### config.mk
export PLATFORM = asap7
export DESIGN_NAME = binary_addsub
export DESIGN_NICKNAME = d
export VERILOG_FILES = /design/src/rtl/binary_addsub_pkg.sv /design/src/rtl/binary_addsub_full_adder.sv /design/src/rtl/binary_addsub.sv
export SDC_FILE = /design/constraint.sdc
export NUM_CORES = 1
export LEC_CHECK = 0
export ABC_AREA = 1
export BUFFER_PORTS_ARGS = -buffer_cell BUFx2_ASAP7_75t_R
export CORE_AREA = 0.8 0.8 4.9 5.1
export CORNER = TC
export CTS_CLUSTER_DIAMETER = 25
export DETAILED_ROUTE_END_ITERATION = 8
export DIE_AREA = 0 0 5.7 5.9
export GPL_TIMING_DRIVEN = 0
export PLACE_DENSITY = 0.64
export SLEW_MARGIN = 20
export SYNTH_ARGS = -nofsm -noshare
export SYNTH_HDL_FRONTEND = slang
export SYNTH_SLANG_ARGS = --single-unit
### constraint.sdc
# times in ps, capacitances in fF
create_clock -name clk -period 630 [get_ports clk]
set_input_delay 63 -clock clk [delete_from_list [all_inputs] [get_ports clk]]
set_output_delay 63 -clock clk [all_outputs]
set_load 3 [all_outputs]
### src/rtl/binary_addsub_pkg.sv
// Shared constants for the registered add/subtract unit.
package binary_addsub_pkg;

    localparam logic MODE_ADD      = 1'b0;
    localparam logic MODE_SUB      = 1'b1;
    localparam int   DEFAULT_WIDTH = 4;

endpackage

### src/rtl/binary_addsub_full_adder.sv
// One-bit full adder cell; chained by binary_addsub to form the ripple adder.
module full_adder (
    input  logic a,
    input  logic b,
    input  logic cin,
    output logic s,
    output logic cout
);

    assign s    = a ^ b ^ cin;
    assign cout = (a & b) | (cin & (a ^ b));

endmodule

### src/rtl/binary_addsub.sv
// Single-stage two's-complement adder/subtractor with carry and signed-overflow flags.
module binary_addsub
    import binary_addsub_pkg::*;
#(
    parameter int WIDTH = DEFAULT_WIDTH
) (
    input  logic             clk,
    input  logic             rst_n,
    input  logic             in_valid,
    input  logic [WIDTH-1:0] A,
    input  logic [WIDTH-1:0] B,
    input  logic             mode,
    output logic [WIDTH-1:0] sum,
    output logic             carry,
    output logic             overflow,
    output logic             out_valid
);

    logic             sub;
    logic [WIDTH-1:0] bx;
    logic [WIDTH-1:0] s_comb;
    logic [WIDTH:0]   c;

    logic [WIDTH-1:0] sum_d, sum_q;
    logic             carry_d, carry_q;
    logic             overflow_d, overflow_q;
    logic             out_valid_d, out_valid_q;

    // Subtraction is A + ~B + 1: invert B and inject the +1 as carry-in.
    assign sub  = (mode == MODE_SUB);
    assign c[0] = sub;

    for (genvar i = 0; i < WIDTH; i++) begin : g_chain
        assign bx[i] = B[i] ^ sub;
        full_adder u_fa (
            .a    (A[i]),
            .b    (bx[i]),
            .cin  (c[i]),
            .s    (s_comb[i]),
            .cout (c[i+1])
        );
    end

    always_comb begin
        sum_d       = sum_q;
        carry_d     = carry_q;
        overflow_d  = overflow_q;
        out_valid_d = in_valid;
        if (in_valid) begin
            sum_d      = s_comb;
            carry_d    = c[WIDTH];
            overflow_d = c[WIDTH] ^ c[WIDTH-1];
        end
    end

    always_ff @(posedge clk) begin
        if (!rst_n) begin
            sum_q       <= '0;
            carry_q     <= 1'b0;
            overflow_q  <= 1'b0;
            out_valid_q <= 1'b0;
        end else begin
            sum_q       <= sum_d;
            carry_q     <= carry_d;
            overflow_q  <= overflow_d;
            out_valid_q <= out_valid_d;
        end
    end

    assign sum       = sum_q;
    assign carry     = carry_q;
    assign overflow  = overflow_q;
    assign out_valid = out_valid_q;

endmodule

==> metrics.txt <==
GR Overflow Total=0; first-pass GRT wire length=165 um; Detailed Route WL=89 um; DRC=0; crit path from=mode; Worst Path Class, Setup=in2reg; Routability Congestion=0.458; top-count cell post-synth=INVx1; Worst-Skew Late Latency=36 ps; Post-Syn Nets=64; Worst-path clk slew=15 ps; Peak VDD IR=1.14 mV; period utilization=0.442; clock buffer count from CTS=3; Yosys top cell by area=DFFHQNx1; cell mode on critical path=FAx1; Post-synth top flop=DFFHQNx1; Yosys warning count=1; CP peak stage delay=55 ps; share of the synthesized area in the top cell type=0.334; Reg2Reg Depth=3; Mapped Cells=49; Tightest Hold Check Type=in2reg; largest net degree at the start of global routing=8; crit path time final=278 ps; Netlist Area Pre-Place=6.11 um2; clk root buf=BUFx2; Avg Vias per Cell=3.99; Sink Count=7; Final Hold Viols=0; die area=33.6 um2; Final HPWL DP=82.9 um; worst path cell trace=BUFx2 -> XNOR2x2 -> FAx1 -> INVx1 -> FAx1 -> FAx1 -> AO21x1 -> AOI21x1; Post-CTS Setup Bufs=0; initial core utilization=0.372; CP Max Fanout=5; WP data arrival=302 ps; Cell Rows=15; WL/cell=0.890 um; port bufs=17; hold path startpoint=in_valid; Slew Limit Fails=0; post-synthesis sequential area ratio=0.334; crit start category=input port; First-pass DRT Iterations=2; Die X=5.70 um; Nets=86; Setup TNS Final=0 ps; Crit path required time=654 ps; GRT Total Usage=0.0392; Core ar.=16.4 um2; Relative slew margins=0.810; Post-CTS Resized=0; Fmax=3.59 GHz; Post-synth top cells=INVx1, DFFHQNx1, AO21x1, AOI21x1; DR vias=399; vias in the first global route=422; Final setup violation count=0; Post-CTS Hold Fix Bufs=0; CP Capture Type=flip-flop; ANT cells=0; Avg Inst Size Synth=0.125 um2; Yosys reg bits=7; number of DRC markers in iteration 0=6; Leak=5.95 nW; power per cell area=4600 nW/um2; synth top area cells=DFFHQNx1, XNOR2x2, FAx1, AOI21x1, INVx1; Max-Cap Viols=0; H-tree depth=1; Netlist cell types=13; CTS tree=built; Place WS=304 ps; synthesis-to-layout area growth=39.4%; Worst Hold Depth=2; final setup margin=352 ps; R2R Path Start=sum[1]; RSZ-0062 raised after global routing=false; CP max-delay cell=FAx1; num ports=19; overall die height=5.90 um; status=finished clean; final clock skew=0 ps; Synth async-reset ratio=0; share of cells above drive strength 1=0.500; clk buf depth=2; final antenna-violating net count=0; worst-margin pin slew=60.9 ps
## cell families (layout without fill, tap and decap cells)
group | count (synthesis) | in the layout | share of synthesized area
AO/OA/AOI/OAI | 14 | 14 | 0.234
XOR/XNOR | 5 | 5 | 0.131
adder cells (fa/ha/maj) | 3 | 3 | 0.100
buffers and inverters | 15 | 36 | 0.119
flip-flops | 7 | 7 | 0.334
AND/OR/NAND/NOR | 5 | 5 | 0.0811
## routing by layer
metal,global-route usage,routed length [um],vias up
M5,0.0289,3,0
M1,-,-,182
M6,0,0,0
M2,0.0803,39,191
M4,0.0111,6,5
M3,0.0730,39,21
M7,0,0,-
## per-stage QoR
step | instance area (um2) | total power, mW | utilization | cells | hold WS (ps)
3_3_place_gp | 8.22 | 0.0284 | 0.501 | 96 | 51.9
5_1_grt | 8.51 | 0.0407 | 0.519 | 100 | 43.9
2_1_floorplan | 6.11 | 0.0251 | - | 49 | 50.4
6_report | 8.51 | 0.0392 | 0.519 | 100 | 44.1
4_1_cts | 8.51 | 0.0394 | 0.519 | 100 | 44.0
3_5_place_dp | 8.22 | 0.0286 | 0.501 | 96 | 52.1
## final timing paths
kind	end	slack [ps]
setup / recovery	sum[3]	352
hold / removal	carry	44
setup reg to reg	sum[1]	515
hold reg to reg	sum[3]	52
## area by class of cell
type                       instances  area, um2
fill                             100       7.89
multi-input combinational         27       3.34
sequential                         7       2.04
timing repair buffer              17       1.24
tap                               30      0.875
inverter                          14      0.642
clock buffer                       4      0.292
buffer                             1     0.0875
## power breakdown
| part | switching [mW] | internal, mW |
|---|---|---|
| combinational | 0.00658 | 0.00626 |
| clock | 0.00477 | 0.00638 |
| sequential | 0.000527 | 0.0147 |
| total | 0.0119 | 0.0273 |
## critical path: cells and delay by family
| kind | cells | cell delay [ps] |
|---|---|---|
| buffers and inverters | 2 | 40 |
| adders and majority gates | 3 | 114 |
| AOI/OAI and AO/OA | 2 | 41 |
| xor gates and xnor gates | 1 | 42 |
## registers in the layout, indices dropped and copies added, names as in the netlist
signal,flops
sum,4
carry,1
out_valid,1
overflow,1
## layout by cell type (no fill, tap or decap)
cell type,Yosys,final
XOR2x2,1,1
NOR2x1,2,2
OA21x2,4,4
BUFx3,1,1
DFFHQNx1,7,7
INVx3,1,1
AO21x1,5,5
AND2x2,2,2
NAND2x2,1,1
BUFx2,0,21
AOI21x1,5,5
XNOR2x2,4,4
FAx1,3,3
INVx1,13,13
Note: power is estimated with default switching activity, not from simulation.
